The PDK used here is IHP SG13G2 with a modified .lib file: the timing, capacitance and power values were changed, while the .lef, .gds and wire RC files are unchanged. All results below are for the modified .lib, and differ from what the original PDK gives.

$ cat src/rtl/cmd_sequencer.sv
// Command sequencer: fetches 16-bit command words from a show-ahead FIFO and
// drives Bus Pirate IO pins (static levels, delays, mode-0 SPI byte transfers).
module cmd_sequencer #(
    parameter int BP_PINS    = 5,
    parameter int FIFO_WIDTH = 16,
    parameter int SPI_HALF   = 2,
    parameter int PIN_MOSI   = 0,
    parameter int PIN_CLK    = 1,
    parameter int PIN_MISO   = 2
) (
    input  logic                  clock,
    input  logic                  reset,
    input  logic                  pause,
    input  logic [FIFO_WIDTH-1:0] cmd_data,
    input  logic                  cmd_nempty,
    output logic                  cmd_pop,
    output logic [FIFO_WIDTH-1:0] res_data,
    input  logic                  res_full,
    output logic                  res_push,
    input  logic [BP_PINS-1:0]    io_in,
    output logic [BP_PINS-1:0]    io_out,
    output logic                  active,
    output logic                  bad_cmd,
    output logic [2:0]            dbg_state
);

    // Handshakes: cmd_pop is high for one cycle, only while cmd_nempty=1, and the
    // head word is consumed on that cycle's rising edge; res_push is high for one
    // cycle, only while res_full=0, and res_data is written on that edge.

    localparam logic [2:0] S_IDLE    = 3'd0;
    localparam logic [2:0] S_EXEC    = 3'd1;
    localparam logic [2:0] S_DELAY   = 3'd2;
    localparam logic [2:0] S_SPI_SET = 3'd3;
    localparam logic [2:0] S_SPI_HI  = 3'd4;
    localparam logic [2:0] S_SPI_LO  = 3'd5;
    localparam logic [2:0] S_PUSH    = 3'd6;

    localparam logic [7:0] OP_SPI   = 8'h08;
    localparam logic [7:0] OP_PINS  = 8'h81;
    localparam logic [7:0] OP_DELAY = 8'h84;
    localparam logic [7:0] OP_LOW_A = 8'hFE;
    localparam logic [7:0] OP_LOW_B = 8'hFF;

    // SPI_LO already spends one low cycle, so later bits reload SET one shorter.
    localparam logic [7:0] HALF_LAST   = 8'(SPI_HALF - 1);
    localparam logic [7:0] HALF_RELOAD = (SPI_HALF > 1) ? 8'(SPI_HALF - 2) : 8'd0;

    logic [2:0]         state_q, state_d;
    logic [15:0]        cmd_q, cmd_d;
    logic [BP_PINS-1:0] io_q, io_d;
    logic [7:0]         cnt_q, cnt_d;
    logic [7:0]         half_q, half_d;
    logic [2:0]         bit_q, bit_d;
    logic [7:0]         shift_q, shift_d;
    logic [7:0]         rx_q, rx_d;
    logic               bad_q, bad_d;

    logic [7:0] opcode;
    logic [7:0] arg;
    logic       fetch;
    logic       unused_io;

    assign opcode    = cmd_q[15:8];
    assign arg       = cmd_q[7:0];
    assign fetch     = (state_q == S_IDLE) && !pause && cmd_nempty;
    assign unused_io = ^io_in;

    always_comb begin
        state_d  = state_q;
        cmd_d    = cmd_q;
        io_d     = io_q;
        cnt_d    = cnt_q;
        half_d   = half_q;
        bit_d    = bit_q;
        shift_d  = shift_q;
        rx_d     = rx_q;
        bad_d    = bad_q;
        res_push = 1'b0;

        case (state_q)
            S_IDLE: begin
                if (fetch) begin
                    cmd_d   = cmd_data[15:0];
                    state_d = S_EXEC;
                end
            end

            S_EXEC: begin
                state_d = S_IDLE;
                case (opcode)
                    OP_PINS: io_d = arg[BP_PINS-1:0];
                    OP_LOW_A, OP_LOW_B: io_d = '0;
                    OP_DELAY: begin
                        if (arg != 8'd0) begin
                            cnt_d   = arg;
                            state_d = S_DELAY;
                        end
                    end
                    OP_SPI: begin
                        shift_d         = arg;
                        rx_d            = 8'd0;
                        bit_d           = 3'd7;
                        half_d          = HALF_LAST;
                        io_d[PIN_MOSI]  = arg[7];
                        io_d[PIN_CLK]   = 1'b0;
                        state_d         = S_SPI_SET;
                    end
                    default: bad_d = 1'b1;
                endcase
            end

            S_DELAY: begin
                cnt_d = cnt_q - 8'd1;
                if (cnt_q == 8'd1) begin
                    state_d = S_IDLE;
                end
            end

            S_SPI_SET: begin
                if (half_q == 8'd0) begin
                    half_d        = HALF_LAST;
                    io_d[PIN_CLK] = 1'b1;
                    state_d       = S_SPI_HI;
                end else begin
                    half_d = half_q - 8'd1;
                end
            end

            S_SPI_HI: begin
                if (half_q == HALF_LAST) begin
                    rx_d = {rx_q[6:0], io_in[PIN_MISO]};
                end
                if (half_q == 8'd0) begin
                    io_d[PIN_CLK] = 1'b0;
                    // MOSI moves on the falling edge; the last bit stays on the pin.
                    if (bit_q != 3'd0) begin
                        io_d[PIN_MOSI] = shift_q[6];
                        shift_d        = {shift_q[6:0], 1'b0};
                    end
                    state_d = S_SPI_LO;
                end else begin
                    half_d = half_q - 8'd1;
                end
            end

            S_SPI_LO: begin
                if (bit_q == 3'd0) begin
                    state_d = S_PUSH;
                end else begin
                    bit_d = bit_q - 3'd1;
                    if (SPI_HALF == 1) begin
                        half_d        = HALF_LAST;
                        io_d[PIN_CLK] = 1'b1;
                        state_d       = S_SPI_HI;
                    end else begin
                        half_d  = HALF_RELOAD;
                        state_d = S_SPI_SET;
                    end
                end
            end

            S_PUSH: begin
                if (!res_full) begin
                    res_push = 1'b1;
                    state_d  = S_IDLE;
                end
            end

            default: state_d = S_IDLE;
        endcase
    end

    always_ff @(posedge clock or posedge reset) begin
        if (reset) begin
            state_q <= S_IDLE;
            cmd_q   <= 16'd0;
            io_q    <= '0;
            cnt_q   <= 8'd0;
            half_q  <= 8'd0;
            bit_q   <= 3'd0;
            shift_q <= 8'd0;
            rx_q    <= 8'd0;
            bad_q   <= 1'b0;
        end else begin
            state_q <= state_d;
            cmd_q   <= cmd_d;
            io_q    <= io_d;
            cnt_q   <= cnt_d;
            half_q  <= half_d;
            bit_q   <= bit_d;
            shift_q <= shift_d;
            rx_q    <= rx_d;
            bad_q   <= bad_d;
        end
    end

    // The pop is combinational from IDLE, so it must be masked while reset holds IDLE.
    assign cmd_pop   = fetch && !reset;
    assign res_data  = {{(FIFO_WIDTH-8){1'b0}}, rx_q};
    assign io_out    = io_q;
    assign active    = (state_q != S_IDLE);
    assign bad_cmd   = bad_q;
    assign dbg_state = state_q;

endmodule
$ cat config.mk
export PLATFORM = ihp-sg13g2
export DESIGN_NAME = cmd_sequencer
export DESIGN_NICKNAME = d
export VERILOG_FILES = /design/src/rtl/cmd_sequencer.sv
export SDC_FILE = /design/constraint.sdc
export NUM_CORES = 1
export LEC_CHECK = 0
export BUFFER_PORTS_ARGS = -buffer_cell sg13g2_buf_4
export CAP_MARGIN = 10
export CORE_ASPECT_RATIO = 1.2
export CORE_MARGIN = 20
export CORE_UTILIZATION = 60
export DETAILED_ROUTE_END_ITERATION = 7
export LIB_FILES = /design/modified/sg13g2_stdcell_typ_1p20V_25C.lib
export PLACE_DENSITY_LB_ADDON = 0.15
export SLEW_MARGIN = 15
export SYNTH_ARGS = -nofsm -noshare
export SYNTH_HDL_FRONTEND = slang
export SYNTH_SLANG_ARGS = --single-unit
$ cat constraint.sdc
create_clock -name clock -period 6 [get_ports clock]
set_clock_uncertainty 0.05 [all_clocks]
set_input_delay 1.2 -clock clock [delete_from_list [all_inputs] [get_ports clock]]
set_output_delay 1.2 -clock clock [all_outputs]
set_load 0.005 [all_outputs]
$ cat ihp-sg13g2_excerpts/config.mk
# Some lines of ihp-sg13g2/config.mk
# A value set with ?= is a default, which the design's own settings replace.
export DONT_USE_CELLS += \
sg13g2_lgcp_1 \
sg13g2_sighold \
sg13g2_slgcp_1 \
sg13g2_dfrbp_2
export CORE_MARGIN ?= 17.5
export PLACE_DENSITY ?= 0.65
export MIN_ROUTING_LAYER    ?= Metal2
export MAX_ROUTING_LAYER    ?= Metal5
$ cat ihp-sg13g2_excerpts/tech.lef
# Some lines of ihp-sg13g2/lef/sg13g2_tech.lef
LAYER Metal2
  TYPE ROUTING ;
  DIRECTION VERTICAL ;
  PITCH 0.48 ;
  WIDTH 0.20 ;
END Metal2
LAYER Metal3
  TYPE ROUTING ;
  DIRECTION HORIZONTAL ;
  PITCH 0.42 ;
  WIDTH 0.20 ;
END Metal3
LAYER Metal4
  TYPE ROUTING ;
  DIRECTION VERTICAL ;
  PITCH 0.48 ;
  WIDTH 0.20 ;
END Metal4
LAYER Metal5
  TYPE ROUTING ;
  DIRECTION HORIZONTAL ;
  PITCH 0.42 ;
  WIDTH 0.20 ;
END Metal5
# Some lines of ihp-sg13g2/lef/sg13g2_stdcell.lef
SITE CoreSite
  CLASS CORE ;
  SIZE 0.48 BY 3.78 ;
END CoreSite
$ cat ihp-sg13g2_excerpts/setRC.tcl
# Some lines of ihp-sg13g2/setRC.tcl
# kohm/um and pF/um, for estimates until the routed wires are extracted.
set_layer_rc -layer Metal2 -resistance 2.53519E-03 -capacitance 1.69121E-04
set_layer_rc -layer Metal3 -resistance 1.54329E-03 -capacitance 1.82832E-04
set_layer_rc -layer Metal4 -resistance 6.31424E-04 -capacitance 1.66454E-04
set_layer_rc -layer Metal5 -resistance 6.84051E-04 -capacitance 8.57431E-05
set_wire_rc -signal -resistance 2.07259E-03 -capacitance 1.73072E-04
set_wire_rc -clock -resistance 2.48603E-03 -capacitance 1.44812E-04
$ cat ihp-sg13g2_excerpts/modified/cells.lib
/* modified .lib: these are not the original PDK's values */
/* Excerpt of the modified library that the flow read. Cells: for some kinds of gate, the type with
   the most instances after synthesis (run 1). Some cells of the worst setup path after layout (run
   1) are included. Delay tables are given for some arcs of that path, cut to the rows and columns
   near its slews and loads. The other tables are samples, cut to their first index points.
   Everything else is left out. */
/* /design/modified/sg13g2_stdcell_typ_1p20V_25C.lib (modified) */
library (sg13g2_stdcell_typ_1p20V_25C) {
  delay_model : table_lookup;
  capacitive_load_unit (1,pf);
  leakage_power_unit : "1pW";
  time_unit : "1ns";
  voltage_unit : "1V";
  nom_voltage : 1.2;
  power_lut_template (POWER_7x7ds1) {
    variable_1 : input_transition_time;
    variable_2 : total_output_net_capacitance;
  }
  lu_table_template (TIMING_DELAY_7x7ds1) {
    variable_1 : input_net_transition;
    variable_2 : total_output_net_capacitance;
  }
  power_lut_template (passive_POWER_7x1ds1) {
    variable_1 : input_transition_time;
  }
  cell (sg13g2_a21oi_1) {
    area : 9.072;
    cell_leakage_power : 190.032;
    pin (Y) {
      direction : "output";
      function : "!((A1*A2)+B1)";
      timing () {
        related_pin : "A1";
        timing_sense : negative_unate;
        timing_type : combinational;
        cell_rise (TIMING_DELAY_7x7ds1) {
          index_1 ("0.0186, 0.0966");
          index_2 ("0.001, 0.0234");
          values ( \
            "0.0501939, 0.191212", \
            "0.0777331, 0.225943" \
          );
        }
      }
    }
    pin (A1) {
      direction : "input";
      capacitance : 0.00301392;
      rise_capacitance : 0.00298592;
      fall_capacitance : 0.00304192;
    }
    pin (A2) {
      direction : "input";
      capacitance : 0.00304949;
      rise_capacitance : 0.00309582;
      fall_capacitance : 0.00300316;
    }
    pin (B1) {
      direction : "input";
      capacitance : 0.00287829;
      rise_capacitance : 0.0029488;
      fall_capacitance : 0.00280779;
    }
  }
  cell (sg13g2_and2_1) {
    area : 9.072;
    cell_leakage_power : 397.693;
    pin (X) {
      direction : "output";
      function : "(A*B)";
      timing () {
        related_pin : "A";
        timing_sense : positive_unate;
        timing_type : combinational;
        cell_rise (TIMING_DELAY_7x7ds1) {
          index_1 ("0.0186, 0.0966, 0.174");
          index_2 ("0.001, 0.0234, 0.039");
          values ( \
            "0.0808829, 0.1648, 0.218118", \
            "0.120154, 0.205259, 0.258484", \
            "0.145925, 0.232038, 0.285539" \
          );
        }
      }
    }
    pin (A) {
      direction : "input";
      capacitance : 0.00266969;
      rise_capacitance : 0.00267159;
      fall_capacitance : 0.00266778;
    }
    pin (B) {
      direction : "input";
      capacitance : 0.00266293;
      rise_capacitance : 0.00271897;
      fall_capacitance : 0.00260688;
    }
  }
  cell (sg13g2_buf_1) {
    area : 7.2576;
    cell_leakage_power : 289.031;
    pin (X) {
      direction : "output";
      function : "A";
    }
    pin (A) {
      direction : "input";
      capacitance : 0.00310084;
      rise_capacitance : 0.00314104;
      fall_capacitance : 0.00306065;
    }
  }
  cell (sg13g2_buf_4) {
    area : 14.5152;
    pin (X) {
      direction : "output";
      function : "A";
      timing () {
        related_pin : "A";
        timing_sense : positive_unate;
        timing_type : combinational;
        cell_rise (TIMING_DELAY_7x7ds1) {
          index_1 ("0.0186, 0.0966, 0.174");
          index_2 ("0.001, 0.0936");
          values ( \
            "0.0673196, 0.139148", \
            "0.106934, 0.179886", \
            "0.134966, 0.210267" \
          );
        }
      }
    }
    pin (A) {
      direction : "input";
      capacitance : 0.00507195;
      rise_capacitance : 0.0052871;
      fall_capacitance : 0.0048568;
    }
  }
  cell (sg13g2_dfrbpq_1) {
    area : 48.9888;
    cell_leakage_power : 1373.29;
    pin (Q) {
      direction : "output";
      function : "IQ";
      timing () {
        related_pin : "CLK";
        timing_sense : non_unate;
        timing_type : rising_edge;
        cell_rise (TIMING_DELAY_7x7ds1) {
          index_1 ("0.0186, 0.0966, 0.174");
          index_2 ("0.001, 0.0234");
          values ( \
            "0.189138, 0.268083", \
            "0.234598, 0.314239", \
            "0.265658, 0.345152" \
          );
        }
      }
    }
    pin (CLK) {
      direction : "input";
      capacitance : 0.00382216;
      rise_capacitance : 0.0040977;
      fall_capacitance : 0.00350069;
      internal_power () {
        rise_power (passive_POWER_7x1ds1) {
          index_1 ("0.0186, 0.0966, 0.174");
          values ( \
            "0.00927931, 0.00895482, 0.008977" \
          );
        }
      }
    }
    pin (D) {
      direction : "input";
      capacitance : 0.00195908;
      rise_capacitance : 0.00194515;
      fall_capacitance : 0.00197301;
    }
    pin (RESET_B) {
      direction : "input";
      capacitance : 0.00701959;
      rise_capacitance : 0.00703329;
      fall_capacitance : 0.00700816;
    }
    ff (IQ,IQN) {
      clear : "RESET_B'";
      clocked_on : "CLK";
      next_state : "D";
    }
  }
  cell (sg13g2_inv_1) {
    area : 5.4432;
    cell_leakage_power : 126.636;
    pin (Y) {
      direction : "output";
      function : "!(A)";
      timing () {
        related_pin : "A";
        timing_sense : negative_unate;
        timing_type : combinational;
        cell_rise (TIMING_DELAY_7x7ds1) {
          index_1 ("0.0186, 0.0966, 0.174");
          index_2 ("0.001, 0.0234, 0.039");
          values ( \
            "0.0222099, 0.0916887, 0.138388", \
            "0.0430201, 0.137569, 0.186129", \
            "0.053416, 0.173912, 0.228136" \
          );
        }
      }
    }
    pin (A) {
      direction : "input";
      capacitance : 0.0025807;
      rise_capacitance : 0.00262728;
      fall_capacitance : 0.00253414;
    }
  }
  cell (sg13g2_mux2_1) {
    area : 18.144;
    cell_leakage_power : 539.482;
    pin (X) {
      direction : "output";
      function : "(!S*A0)+(S*A1)";
      timing () {
        related_pin : "A0";
        timing_sense : positive_unate;
        timing_type : combinational;
        cell_rise (TIMING_DELAY_7x7ds1) {
          index_1 ("0.0186, 0.0966");
          index_2 ("0.001, 0.0234");
          values ( \
            "0.099536, 0.188509", \
            "0.144279, 0.233672" \
          );
        }
      }
      internal_power () {
        related_pin : "S";
        rise_power (POWER_7x7ds1) {
          index_1 ("0.0186, 0.0966, 0.174");
          index_2 ("0.001, 0.0234");
          values ( \
            "0.00717065, 0.00747132", \
            "0.00709849, 0.00738392", \
            "0.00707384, 0.00730334" \
          );
        }
      }
    }
    pin (A0) {
      direction : "input";
      capacitance : 0.00275274;
      rise_capacitance : 0.00279478;
      fall_capacitance : 0.0027107;
    }
    pin (A1) {
      direction : "input";
      capacitance : 0.00285576;
      rise_capacitance : 0.00289763;
      fall_capacitance : 0.0028139;
    }
    pin (S) {
      direction : "input";
      capacitance : 0.00499981;
      rise_capacitance : 0.00504562;
      fall_capacitance : 0.00495399;
    }
  }
  cell (sg13g2_nand2_1) {
    area : 7.2576;
    cell_leakage_power : 164.929;
    pin (Y) {
      direction : "output";
      function : "!(A*B)";
    }
    pin (A) {
      direction : "input";
      capacitance : 0.00349198;
      rise_capacitance : 0.00354244;
      fall_capacitance : 0.00344151;
    }
    pin (B) {
      direction : "input";
      capacitance : 0.00360353;
      rise_capacitance : 0.0037462;
      fall_capacitance : 0.00346084;
    }
  }
  cell (sg13g2_nand3_1) {
    area : 9.072;
    pin (Y) {
      direction : "output";
      function : "!(A*B*C)";
      timing () {
        related_pin : "B";
        timing_sense : negative_unate;
        timing_type : combinational;
        cell_fall (TIMING_DELAY_7x7ds1) {
          index_1 ("0.0186, 0.0966, 0.174, 0.3294");
          index_2 ("0.001, 0.0234");
          values ( \
            "0.08637, 0.305602", \
            "0.128467, 0.361365", \
            "0.156228, 0.41247", \
            "0.193658, 0.499814" \
          );
        }
      }
    }
    pin (A) {
      direction : "input";
      capacitance : 0.00348452;
      rise_capacitance : 0.00352805;
      fall_capacitance : 0.003441;
    }
    pin (B) {
      direction : "input";
      capacitance : 0.00364148;
      rise_capacitance : 0.00376904;
      fall_capacitance : 0.00351392;
    }
    pin (C) {
      direction : "input";
      capacitance : 0.0036048;
      rise_capacitance : 0.0037513;
      fall_capacitance : 0.00345829;
    }
  }
  cell (sg13g2_nor2_1) {
    area : 7.2576;
    pin (Y) {
      direction : "output";
      function : "!(A+B)";
      timing () {
        related_pin : "B";
        timing_sense : negative_unate;
        timing_type : combinational;
        cell_rise (TIMING_DELAY_7x7ds1) {
          index_1 ("0.3294, 0.6408, 1.263");
          index_2 ("0.001, 0.0234, 0.039");
          values ( \
            "0.081409, 0.274225, 0.368098", \
            "0.102521, 0.355873, 0.471897", \
            "0.130168, 0.467984, 0.617747" \
          );
        }
      }
    }
    pin (A) {
      direction : "input";
      capacitance : 0.00389207;
      rise_capacitance : 0.00385559;
      fall_capacitance : 0.00392855;
    }
    pin (B) {
      direction : "input";
      capacitance : 0.0037364;
      rise_capacitance : 0.00383075;
      fall_capacitance : 0.00364204;
    }
  }
  cell (sg13g2_nor2b_1) {
    area : 9.072;
    pin (Y) {
      direction : "output";
      function : "!(A+!B_N)";
      timing () {
        related_pin : "B_N";
        timing_sense : positive_unate;
        timing_type : combinational;
        cell_rise (TIMING_DELAY_7x7ds1) {
          index_1 ("0.0186, 0.0966");
          index_2 ("0.001, 0.0234");
          values ( \
            "0.0668583, 0.188975", \
            "0.098049, 0.220396" \
          );
        }
      }
    }
    pin (A) {
      direction : "input";
      capacitance : 0.00374205;
      rise_capacitance : 0.00383665;
      fall_capacitance : 0.00364746;
    }
    pin (B_N) {
      direction : "input";
      capacitance : 0.00290039;
      rise_capacitance : 0.00293905;
      fall_capacitance : 0.00286175;
    }
  }
  cell (sg13g2_nor4_1) {
    area : 10.8864;
    cell_leakage_power : 157.624;
    pin (Y) {
      direction : "output";
      function : "!(A+B+C+D)";
    }
    pin (A) {
      direction : "input";
      capacitance : 0.00382304;
      rise_capacitance : 0.00377907;
      fall_capacitance : 0.003867;
    }
    pin (B) {
      direction : "input";
      capacitance : 0.00384384;
      rise_capacitance : 0.00383215;
      fall_capacitance : 0.00385551;
    }
    pin (C) {
      direction : "input";
      capacitance : 0.00380458;
      rise_capacitance : 0.0038223;
      fall_capacitance : 0.00378685;
    }
    pin (D) {
      direction : "input";
      capacitance : 0.00362572;
      rise_capacitance : 0.00374331;
      fall_capacitance : 0.00350813;
    }
  }
  cell (sg13g2_o21ai_1) {
    area : 9.072;
    cell_leakage_power : 325.465;
    pin (Y) {
      direction : "output";
      function : "!((A1+A2)*B1)";
      timing () {
        related_pin : "A1";
        timing_sense : negative_unate;
        timing_type : combinational;
        cell_rise (TIMING_DELAY_7x7ds1) {
          index_1 ("0.0186, 0.0966");
          index_2 ("0.001, 0.0234, 0.039");
          values ( \
            "0.10962, 0.366748, 0.542814", \
            "0.156371, 0.419892, 0.596422" \
          );
        }
      }
      internal_power () {
        related_pin : "B1";
        rise_power (POWER_7x7ds1) {
          index_1 ("0.0186, 0.0966, 0.174");
          index_2 ("0.001, 0.0234");
          values ( \
            "0.00160531, 0.00209212", \
            "0.00145993, 0.00186839", \
            "0.00160048, 0.00173127" \
          );
        }
      }
    }
    pin (A1) {
      direction : "input";
      capacitance : 0.00465274;
      rise_capacitance : 0.00478057;
      fall_capacitance : 0.00452491;
    }
    pin (A2) {
      direction : "input";
      capacitance : 0.00461003;
      rise_capacitance : 0.00486801;
      fall_capacitance : 0.00435205;
    }
    pin (B1) {
      direction : "input";
      capacitance : 0.00442929;
      rise_capacitance : 0.00455348;
      fall_capacitance : 0.0043051;
    }
  }
  cell (sg13g2_or4_1) {
    area : 14.5152;
    cell_leakage_power : 246.977;
    pin (X) {
      direction : "output";
      function : "(A+B+C+D)";
      timing () {
        related_pin : "A";
        timing_sense : positive_unate;
        timing_type : combinational;
        cell_rise (TIMING_DELAY_7x7ds1) {
          index_1 ("0.0186, 0.0966");
          index_2 ("0.001, 0.0234");
          values ( \
            "0.109431, 0.222249", \
            "0.179221, 0.291791" \
          );
        }
      }
    }
    pin (A) {
      direction : "input";
      capacitance : 0.00238082;
      rise_capacitance : 0.00239294;
      fall_capacitance : 0.00236871;
    }
    pin (B) {
      direction : "input";
      capacitance : 0.00229738;
      rise_capacitance : 0.00232967;
      fall_capacitance : 0.0022651;
    }
    pin (C) {
      direction : "input";
      capacitance : 0.00226724;
      rise_capacitance : 0.00231414;
      fall_capacitance : 0.00222035;
    }
    pin (D) {
      direction : "input";
      capacitance : 0.00219171;
      rise_capacitance : 0.00228764;
      fall_capacitance : 0.00209577;
    }
  }
  cell (sg13g2_tielo) {
    area : 7.2576;
    cell_leakage_power : 95.4492;
    pin (L_LO) {
      direction : "output";
      function : "0";
    }
  }
}
The following results are with the modified .lib, not the original.
The excerpt's cells in the synthesized netlist (run 1)
{ "synth_cells_by_type": {"columns": ["lib_cell", "count", "area_um2"], "rows": [
  ["dfrbpq_1", 59, 2890.3],
  ["o21ai_1", 40, 362.9],
  ["mux2_1", 39, 707.6],
  ["nand2_1", 20, 145.2],
  ["buf_1", 18, 130.6],
  ["inv_1", 15, 81.6],
  ["and2_1", 14, 127.0],
  ["nand3_1", 13, 117.9],
  ["a21oi_1", 12, 108.9],
  ["nor4_1", 11, 119.8],
  ["nor2_1", 10, 72.6],
  ["nor2b_1", 6, 54.4],
  ["or4_1", 2, 29.0],
  ["tielo", 1, 7.3],
  ["other types (15)", 55, 613.1],
  ["total", 315, 5568.2]
]} }

Worst setup path after layout (run 1), arc by arc
Loads are pin plus wire capacitance. Wire resistance can move a delay away from a plain table lookup.
{ "layout_launch": {"kind": "input-to-output", "port_arrival_ns": 1.2000} }
{ "layout_arcs": {"columns": ["lib_cell", "arc", "edge_in_out", "input_wire_delay_ns", "input_slew_ns", "output_load_pF", "arc_delay_ns", "t_out_ns"], "rows": [
  ["buf_4", "A->X", "rise->rise", 0.0001, 0.0002, 0.0090, 0.0641, 1.2642],
  ["nor2b_1", "B_N->Y", "rise->rise", 0.0001, 0.0244, 0.0125, 0.1318, 1.3961],
  ["nand3_1", "B->Y", "rise->fall", 0.0000, 0.1089, 0.0215, 0.3489, 1.7450],
  ["nor2_1", "B->Y", "fall->rise", 0.0003, 0.3325, 0.0059, 0.1237, 1.8690],
  ["buf_4", "A->X", "rise->rise", 0.0000, 0.1040, 0.0100, 0.1167, 1.9858]
]} }
{ "layout_capture": {"arrival_time_ns": 1.9860, "required_ns": 4.7500, "setup_slack_ns": 2.7640} }

The following results are with the modified .lib, not the original.
==> results of run 1 <==
[worst max-delay path by stage]
stage	end	slack [ns]	cells after the start
finish	cmd_pop	2.76	5
global route	cmd_pop	2.67	5
CTS	cmd_pop	2.74	5
detailed placement	cmd_pop	2.74	5
global placement	cmd_pop	2.75	5
floorplan	cmd_pop	2.85	5
[sequential cells by signal, indices dropped and copies added (netlist names)]
name and count:
cmd_q 16, half_q 8, dbg_state 3, rx_q 8, shift_q 7, io_out 5, bit_q 3, cnt_q 8
bad_cmd 1
[placed cells by master, fill, tap and decap left out, types with 2 or more instances in the layout]
cell type,instances
inv_1,15
mux2_1,39
buf_4,42
o21ai_1,40
nand2_2,2
nand2_1,20
or4_1,2
nand4_1,3
nand3b_1,2
nor2b_1,6
buf_1,21
tielo,8
nor4_1,11
and2_1,14
a21o_1,10
nor3_1,11
buf_8,16
a21oi_1,12
nor2_1,10
a221oi_1,3
nand3_1,13
a22oi_1,5
buf_2,5
or2_1,2
dfrbpq_1,59
nand2b_1,10
[logic make-up (layout without fill, tap and decap cells)]
kind of cell | Yosys count | count (layout)
and+or+nand+nor | 110 | 110
AOI/OAI and AO/OA | 70 | 70
DFF | 59 | 59
muxes | 40 | 40
buffers and inverters | 35 | 99
other | 1 | 8
[routing by layer]
metal,wire length [um],up-vias,GRT usage [%]
Metal1,-,1289,-
Metal2,5900,1127,22.5
Metal3,4040,51,11.0
Metal4,339,4,0
Metal5,28,-,0
[worst max-delay path, cell delays in order]
cell and delay [ns]:
buf_4 0.06, nor2b_1 0.13, nand3_1 0.35, nor2_1 0.12, buf_4 0.12
[power groups by stage]
stage	clock [mW]	sequential [mW]	combinational, mW
floorplan	0	0.685	0.317
global placement	0	0.709	0.409
detailed placement	0	0.713	0.423
CTS	0.380	0.709	0.426
global route	0.400	0.722	0.464
finish	0.374	0.708	0.428
[per-stage QoR]
stage	hold WS, ns	utilization, %	worst slack (ns)	instances	total power [mW]
2_1_floorplan	0.269	-	2.85	322	1.00
3_3_place_gp	0.284	69.7	2.75	364	1.12
3_5_place_dp	0.287	69.7	2.74	364	1.14
4_1_cts	0.298	74.6	2.74	386	1.52
5_1_grt	0.314	74.6	2.67	386	1.59
6_report	0.299	74.6	2.76	386	1.51
[final cells by class]
type / count / area (um2)
timing repair buffer: 62 / 748
tie: 8 / 58.1
sequential: 59 / 2890
inverter: 15 / 81.6
fill: 401 / 2260
clock buffer: 22 / 437
multi-input combinational: 220 / 2440
==> metrics.csv, run 1 <==
stage,metric,value,unit
synth,yosysTopAreaCellShare,51.9,%
synth,syn_avg_cell_area,17.7,um2
synth,yosysSeqAreaShare,51.9,%
placement,routabilityCongestion,0.522,
cells_and_area,diodes,0,
synth,synth_xor_area_share,0,%
worst_setup_path,critPathCaptureType,output pin,
hold_path,hold_class,reg -> reg,
cts,cts_tree,built,
hold_path,min_path_cells,1,
worst_setup_path,reg2reg_to,cnt_q[7],
status,run_status,"complete, but fails checks",
power,swShare,30.5,%
drt,drt_wl_total,10300,um
sta,rsz0062_at_grt,no,
sta,slew_headroom,66.9,%
cells_and_area,syn_to_final_growth,19.5,%
drt,firstDrtPassIters,4,
cts,clk_latency,0.36,ns
synth,yosysMostFrequentCell,dfrbpq_1,
grt,antenna_found_initial,0,
floorplanning,dieWidth,128,um
power,ir_drop,1.87,mV
floorplanning,floorplan.rows,27,
cells_and_area,post-route-cell-area,0.00666,mm2
floorplanning,core,0.00892,mm2
power,internal_power,1.05,mW
power,p_switching,461,uW
drt,vias,2471,
sta,fin_setup_tns,0,ns
floorplanning,initial_utilization,62.5,%
worst_setup_path,startpoint_type,input pin,
cells_and_area,finalNetCount,409,
synth,synth_compound_area_share,12.5,%
power,power.density,227,mW/mm2
cts,root_buffer,buf_4,
synth,synth.area.top_cells,"dfrbpq_1 52%, mux2_1 13%, o21ai_1 6.5%, nand2_1 2.6%, buf_1 2.3%",
floorplanning,n_tap_cell,0,
cells_and_area,layout-drive-gt1-share,17.6,%
grt,grt_util_all_layers,8.06,%
synth,yosysUniqueCellTypes,29,
hold_path,worstHoldEndpoint,half_q[7],
cts,cts-resized-gates,0,
drt,drc,0,
sta,post-route-period-util,53.9,%
drt,drt_iter0_markers,165,
grt,grt_pass1_wl,16300,um
cts,cts_sinks,59,
flow_run,drv_cap,0,
synth,ys_seq_elements,59,
synth,synthSimpleGateAreaFrac,18.2,%
sta,drv_fanout,1,
floorplanning,pin_count,54,
worst_setup_path,cp_max_fo,3,
power,p_seq_share,46.9,%
cts,cts_setup_buffers,0,
synth,synthesis.area,0.00557,mm2
synth,synthCells,315,
floorplanning,die_area,0.0186,mm2
sta,fmax,309,MHz
placement,place_area,0.00622,mm2
synth,yosysTopAreaCell,dfrbpq_1,
sta,tightest_slew,0.830,ns
synth,synth_ff_type,dfrbpq_1,
drt,viasPerCell,6.40,
worst_setup_path,regToRegSetupSlack,3.57,ns
cts,clk_pin_slew,0.03,ns
synth,synthTopCellsByCount,"59 x dfrbpq_1, 40 x o21ai_1, 39 x mux2_1, 20 x nand2_1, 18 x buf_1",
cts,cts_max_level,4,
floorplanning,die_h,146,um
power,clkPwrFrac,24.8,%
worst_setup_path,cp.arrival,1.99,ns
synth,synth_warnings,1,
worst_setup_path,r2r_cells,5,
grt,grt_pass1_vias,2458,
sta,post-route-min-period,3.24,ns
hold_path,hp-start,half_q[7],
worst_setup_path,timing_worst_setup_path_type,in -> out,
sta,finalMaxSlewViolations,0,
status,violations,fanout limit,
cts,clk_path_buf_depth,2,
sta,hold_viol,0,
placement,dpl.hpwl,8000,um
worst_setup_path,crit_path_start,cmd_nempty,
cts,cts_buffers,17,
grt,grt_max_degree,17,
placement,portBuffers,41,
drt,wl_per_cell,26.7,um
worst_setup_path,r2r_start,cmd_q[12],
synth,synthMuxAreaShare,13.1,%
sta,setup_viol,0,
power,p_comb_share,28.3,%
grt,gr-total-overflow,0,
worst_setup_path,required,4.75,ns
power,p_leak,379,nW
cts,holdBufCountCts,0,
synth,synth_comb_area_leader,simple AND/OR/NAND/NOR gates,
drt,detail-route-antenna-nets,0,
No activity file was read; power rests on OpenSTA's default activity.
==> run 2: changes to the inputs <==
CORE_UTILIZATION = 51   (was 60)
clock period = 2.76 ns   (was 6 ns; I/O delays follow)
The following results are with the modified .lib, not the original.
==> run 2 against run 1 <==
Compared with the run above:
- the flow still finishes with violations (fanout limit)
- register-to-register slack worse by 3.0 ns
- non-clock buffer count rose by 9
- sequential share of layout area fell by 0.43 points
- routed wire length fell by 1.5%
- die area up 12%
- worst setup slack worse by 2.2 ns
- via count fell by 1.6%
- global-route usage shrank 0.95 points
==> metrics.csv, run 2 (synthesized netlist as in run 1, its figures left out) <==
stage,metric,value,unit
cells_and_area,syn_to_final_growth,20.7,%
cts,cts_setup_buffers,0,
cts,cts-resized-gates,0,
cells_and_area,multi_input_area,0.00244,mm2
sta,fmax,454,MHz
cells_and_area,top_register,cmd_q,
cells_and_area,layout_common_cells,"59 x dfrbpq_1, 42 x buf_4, 40 x o21ai_1",
sta,post-route-min-period,2.20,ns
cells_and_area,nFillCells,529,
sta,post-route-period-util,79.8,%
power,p_leak,526,nW
cells_and_area,ff_latch_area,0.00289,mm2
cts,cts_tree,built,
sta,finalMaxSlewViolations,0,
drt,detail-route-antenna-nets,0,
sta,drv_fanout,1,
drt,drc,0,
floorplanning,die_h,154,um
worst_setup_path,crit_chain,or4_1 > or4_1 > a221oi_1 > buf_1 > o21ai_1 > mux2_1,
cells_and_area,layout-drive-gt1-share,17.5,%
floorplanning,initial_utilization,53.4,%
cts,clk_path_buf_depth,2,
cells_and_area,diodes,0,
drt,firstDrtPassIters,4,
drt,wl_per_cell,25.7,um
cts,clk_pin_slew,0.03,ns
grt,grt_pass1_wl,16200,um
cells_and_area,mostFrequentLayoutCell,dfrbpq_1,
status,run_status,"complete, but fails checks",
sta,fin_setup_tns,0,ns
power,power.density,490,mW/mm2
floorplanning,die_area,0.0209,mm2
flow_run,drv_cap,0,
cells_and_area,finalNetCount,418,
worst_setup_path,slowest_stage,or4_1,
worst_setup_path,cp_max_fo,5,
drt,drt_iter0_markers,146,
worst_setup_path,cpMostUsedCell,or4_1,
placement,dpl.hpwl,7930,um
placement,portBuffers,41,
drt,drt_wl_total,10200,um
grt,grt_util_all_layers,7.11,%
sta,setup_viol,0,
floorplanning,pin_count,54,
floorplanning,core,0.0104,mm2
worst_setup_path,required,2.92,ns
worst_setup_path,cp.arrival,2.36,ns
placement,routabilityCongestion,0.491,
grt,grt_max_degree,17,
floorplanning,floorplan.rows,29,
hold_path,hold_class,reg -> reg,
floorplanning,n_tap_cell,0,
cts,holdBufCountCts,0,
grt,gr-total-overflow,0,
cts,cts_max_level,4,
worst_setup_path,cpPeakStageDelay,0.46,ns
cts,clk_latency,0.36,ns
worst_setup_path,timing_worst_setup_path_type,reg -> reg,
drt,vias,2432,
cts,cts_buffers,17,
sta,hold_viol,0,
sta,whs,0.305,ns
power,ir_drop,4.19,mV
worst_setup_path,startpoint_type,flip-flop,
worst_setup_path,critPathCaptureType,flip-flop,
status,violations,fanout limit,
drt,viasPerCell,6.16,
cts,cts_sinks,59,
grt,antenna_found_initial,0,
grt,grt_pass1_vias,2553,
sta,tightest_slew,0.565,ns
sta,slew_headroom,77.5,%
cts,root_buffer,buf_4,
sta,rsz0062_at_grt,no,
floorplanning,dieWidth,135,um
cells_and_area,largest_reg_flops,16,
run 2: cell types whose count changed in the layout (fill, tap and decap cells not counted):
cell	previous run	this run
buf_2	5	6
buf_1	21	29
run 2: power by group:
| part | total [mW] | internal (mW) | switching (mW) |
|---|---|---|---|
| Clock | 0.820 | 0.508 | 0.312 |
| Combinational | 0.927 | 0.454 | 0.473 |
| Sequential | 1.55 | 1.33 | 0.218 |
| Total | 3.29 | 2.29 | 1.00 |
run 2: per-layer routing:
metal | wire length, um | global-route usage (%)
Metal2 | 5790 | 19.0
Metal3 | 4080 | 10.3
Metal4 | 278 | 0.0446
Metal5 | 5 | 0
run 2: cell type report:
type                            instances  area share, %
Clock buffer                           22           6.50
Inverter                               15           1.21
Multi-Input combinational cell        220           36.3
Sequential cell                        59           43.0
Tie cell                                8          0.864
Timing Repair Buffer                   71           12.1
run 2: final timing paths:
path                                 from        end  slack [ns]  cells past startpoint
worst max-delay path             cmd_q[9]  half_q[2]        0.56                      6
worst min-delay path            half_q[7]  half_q[7]        0.30                      1
worst max register to register   cmd_q[9]  half_q[2]        0.56                      6
worst min register to register  half_q[7]  half_q[7]        0.30                      1
max in group asynchronous           reset    rx_q[4]        1.50                      4
min in group asynchronous           reset  cmd_q[10]        0.56                      2
run 2: worst max-delay path: cells and delay by family, from the launching register on:
kind | cells | cell delay, ns
and+or+nand+nor | 2 | 0.88
AOI/OAI and AO/OA | 2 | 0.51
DFF | 1 | 0.23
buffers and inverters | 1 | 0.19
muxes | 1 | 0.19
run 2: stage by stage:
step / instance area, um2 / cells / utilization, % / worst slack, ns / total power, mW
after global routing: 6720 / 395 / 64.5 / 0.412 / 3.47
after floorplan: 5620 / 322 / - / 0.328 / 2.18
final: 6720 / 395 / 64.5 / 0.558 / 3.29
after CTS: 6720 / 395 / 64.5 / 0.557 / 3.31
after detailed placement: 6290 / 373 / 60.3 / 0.567 / 2.48
after global placement: 6290 / 373 / 60.3 / 0.612 / 2.45
==> run 3: changes to the inputs <==
ABC_AREA = 1   (was unset)
CORE_UTILIZATION = 52   (was 51)
clock period = 1.8 ns   (was 2.76 ns; I/O delays follow)
The following results are with the modified .lib, not the original.
==> run 3 against run 2 <==
Compared with the run above:
- the run still ends with fanout limit unresolved
- combinational power grew 110%
- final cell count grew 40%
- largest cell class unchanged
- count of clock-buffer cells in the layout is the same
- sequential share of layout area shrank 3.5 points
- highest routed layer is now Metal4
- core utilization grew 0.91 points
==> metrics.csv, run 3 <==
stage,metric,value,unit
cts,cts_sinks,59,
sta,drv_fanout,1,
floorplanning,core,0.0112,mm2
drt,vias,2837,
cells_and_area,final_util,65.4,%
worst_setup_path,r2r_cells,9,
cts,cts_buffers,17,
cells_and_area,post-route-cell-area,0.00734,mm2
status,violations,fanout limit,
grt,antenna_found_initial,0,
synth,syn_avg_cell_area,13.1,um2
cells_and_area,mostFrequentLayoutCell,nor2_1,
synth,yosysUniqueCellTypes,25,
hold_path,hp-start,cmd_data[11],
cts,clk_pin_slew,0.03,ns
drt,detail-route-antenna-nets,0,
cells_and_area,top_register,cmd_q,
synth,yosysMostFrequentCell,nor2_1,
cells_and_area,ff_latch_area,0.00290,mm2
synth,synthesis.area,0.00618,mm2
grt,grt_max_degree,17,
status,run_status,"complete, but fails checks",
placement,dp_slack,0.217,ns
grt,grt_util_all_layers,6.80,%
power,ir_drop,6.89,mV
drt,firstDrtPassIters,4,
worst_setup_path,timing_worst_setup_path_type,reg -> out,
cells_and_area,nFillCells,603,
cells_and_area,diodes,0,
drt,drc,0,
worst_setup_path,crit_path_start,dbg_state[0],
worst_setup_path,regToRegSetupSlack,0.28,ns
cts,root_buffer,buf_4,
worst_setup_path,startpoint_type,flip-flop,
cts,cts_tree,built,
sta,hold_viol,0,
grt,grt_pass1_vias,2827,
sta,slew_headroom,89.3,%
synth,synth_ff_type,dfrbpq_1,
synth,synthCells,471,
sta,setup_viol,0,
hold_path,hold_class,in -> reg,
grt,gr-total-overflow,0,
synth,synth.area.top_cells,"dfrbpq_1 47%, nor2_1 15%, a21oi_1 10%, inv_1 9.2%, nor3_1 3.7%",
synth,synth_warnings,1,
power,p_leak,524,nW
cells_and_area,multi_input_area,0.00253,mm2
drt,viasPerCell,5.14,
synth,yosysTopAreaCellShare,46.8,%
sta,fmax,615,MHz
cts,holdBufCountCts,0,
sta,rsz0062_at_grt,no,
worst_setup_path,crit_end,cmd_pop,
placement,portBuffers,41,
floorplanning,die_area,0.0222,mm2
drt,drt_wl_total,10400,um
floorplanning,floorplan.rows,30,
worst_setup_path,cp_max_fo,6,
cts,clk_latency,0.36,ns
worst_setup_path,reg2reg_to,rx_q[1],
placement,routabilityCongestion,0.504,
sta,finalMaxSlewViolations,0,
sta,setup_ws,0.173,ns
synth,yosysTopAreaCell,dfrbpq_1,
synth,synthTopCellsByCount,"124 x nor2_1, 104 x inv_1, 70 x a21oi_1, 59 x dfrbpq_1, 25 x nor3_1",
cells_and_area,syn_to_final_growth,18.8,%
sta,post-route-min-period,1.63,ns
placement,dpl.hpwl,8390,um
sta,whs,0.132,ns
worst_setup_path,required,1.39,ns
drt,drt_iter0_markers,141,
sta,post-route-period-util,90.4,%
floorplanning,die_h,159,um
cells_and_area,layout_common_cells,"123 x nor2_1, 101 x inv_1, 70 x a21oi_1",
floorplanning,initial_utilization,55.1,%
synth,ys_seq_elements,59,
cts,cts_max_level,4,
worst_setup_path,critPathCaptureType,output pin,
flow_run,drv_cap,0,
floorplanning,n_tap_cell,0,
placement,place_area,0.00687,mm2
worst_setup_path,r2r_start,dbg_state[2],
cts,clk_path_buf_depth,2,
cells_and_area,finalNetCount,575,
floorplanning,dieWidth,139,um
cells_and_area,largest_reg_flops,16,
grt,grt_pass1_wl,17200,um
floorplanning,pin_count,54,
cells_and_area,layout-drive-gt1-share,19.2,%
drt,wl_per_cell,18.8,um
sta,fin_setup_tns,0,ns
sta,tightest_slew,0.268,ns
power,power.density,759,mW/mm2
worst_setup_path,cp.arrival,1.22,ns
synth,yosysSeqAreaShare,46.8,%
run 3: final cells by class:
type	instances	area share (%)
multi-input cells	285	34.4
repair buffers	65	10.5
flip-flops and latches	59	39.5
clock buffers	22	5.96
inverters	113	8.83
tie cells	8	0.791
run 3: per-stage QoR:
stage,power (mW),cells
final,5.57,552
after global routing,5.95,552
after CTS,5.59,549
after detailed placement,4.31,527
after global placement,4.25,527
after floorplan,3.81,478
run 3: worst max-delay path: stages (launching register included):
cell and delay, ns:
dfrbpq_2 0.27, nor2_2 0.07, inv_1 0.08, nor2_2 0.07, inv_2 0.05, nor2_2 0.07
inv_2 0.08, nor2_1 0.07, buf_4 0.10
run 3: routing by layer:
metal / global-route usage (%) / wire, um
Metal2: 18.2 / 5910
Metal3: 9.82 / 4120
Metal4: 0.165 / 329
Metal5: 0 / 0
run 3: cells by family (layout without fill, tap and decap cells):
group | Yosys count | count (layout) | share of synthesized area [%]
and+or+nand+nor | 200 | 200 | 26.9
buffers and inverters | 126 | 200 | 12.2
AOI/OAI and AO/OA | 76 | 76 | 11.5
DFF | 59 | 59 | 46.8
muxes | 5 | 5 | 1.50
xor gates and xnor gates | 4 | 4 | 0.940
other | 1 | 8 | 0.118
run 3: worst min path at each step:
stage,endpoint,depth (start not counted)
floorplan,half_q[7],1
global placement,half_q[7],1
detailed placement,half_q[7],1
CTS,cmd_q[11],3
global route,cmd_q[10],3
finish,cmd_q[11],3
run 3: timing repair:
item / in CTS / in global routing
endpoints found under the setup margin: 1 / 1
gates resized for setup: 1 / 5
setup buffers: 0 / 3
run 3: power breakdown:
part | internal (mW) | total [mW] | switching (mW)
registers | 2.05 | 2.34 | 0.287
clock network | 0.778 | 1.26 | 0.479
logic | 0.794 | 1.97 | 1.17
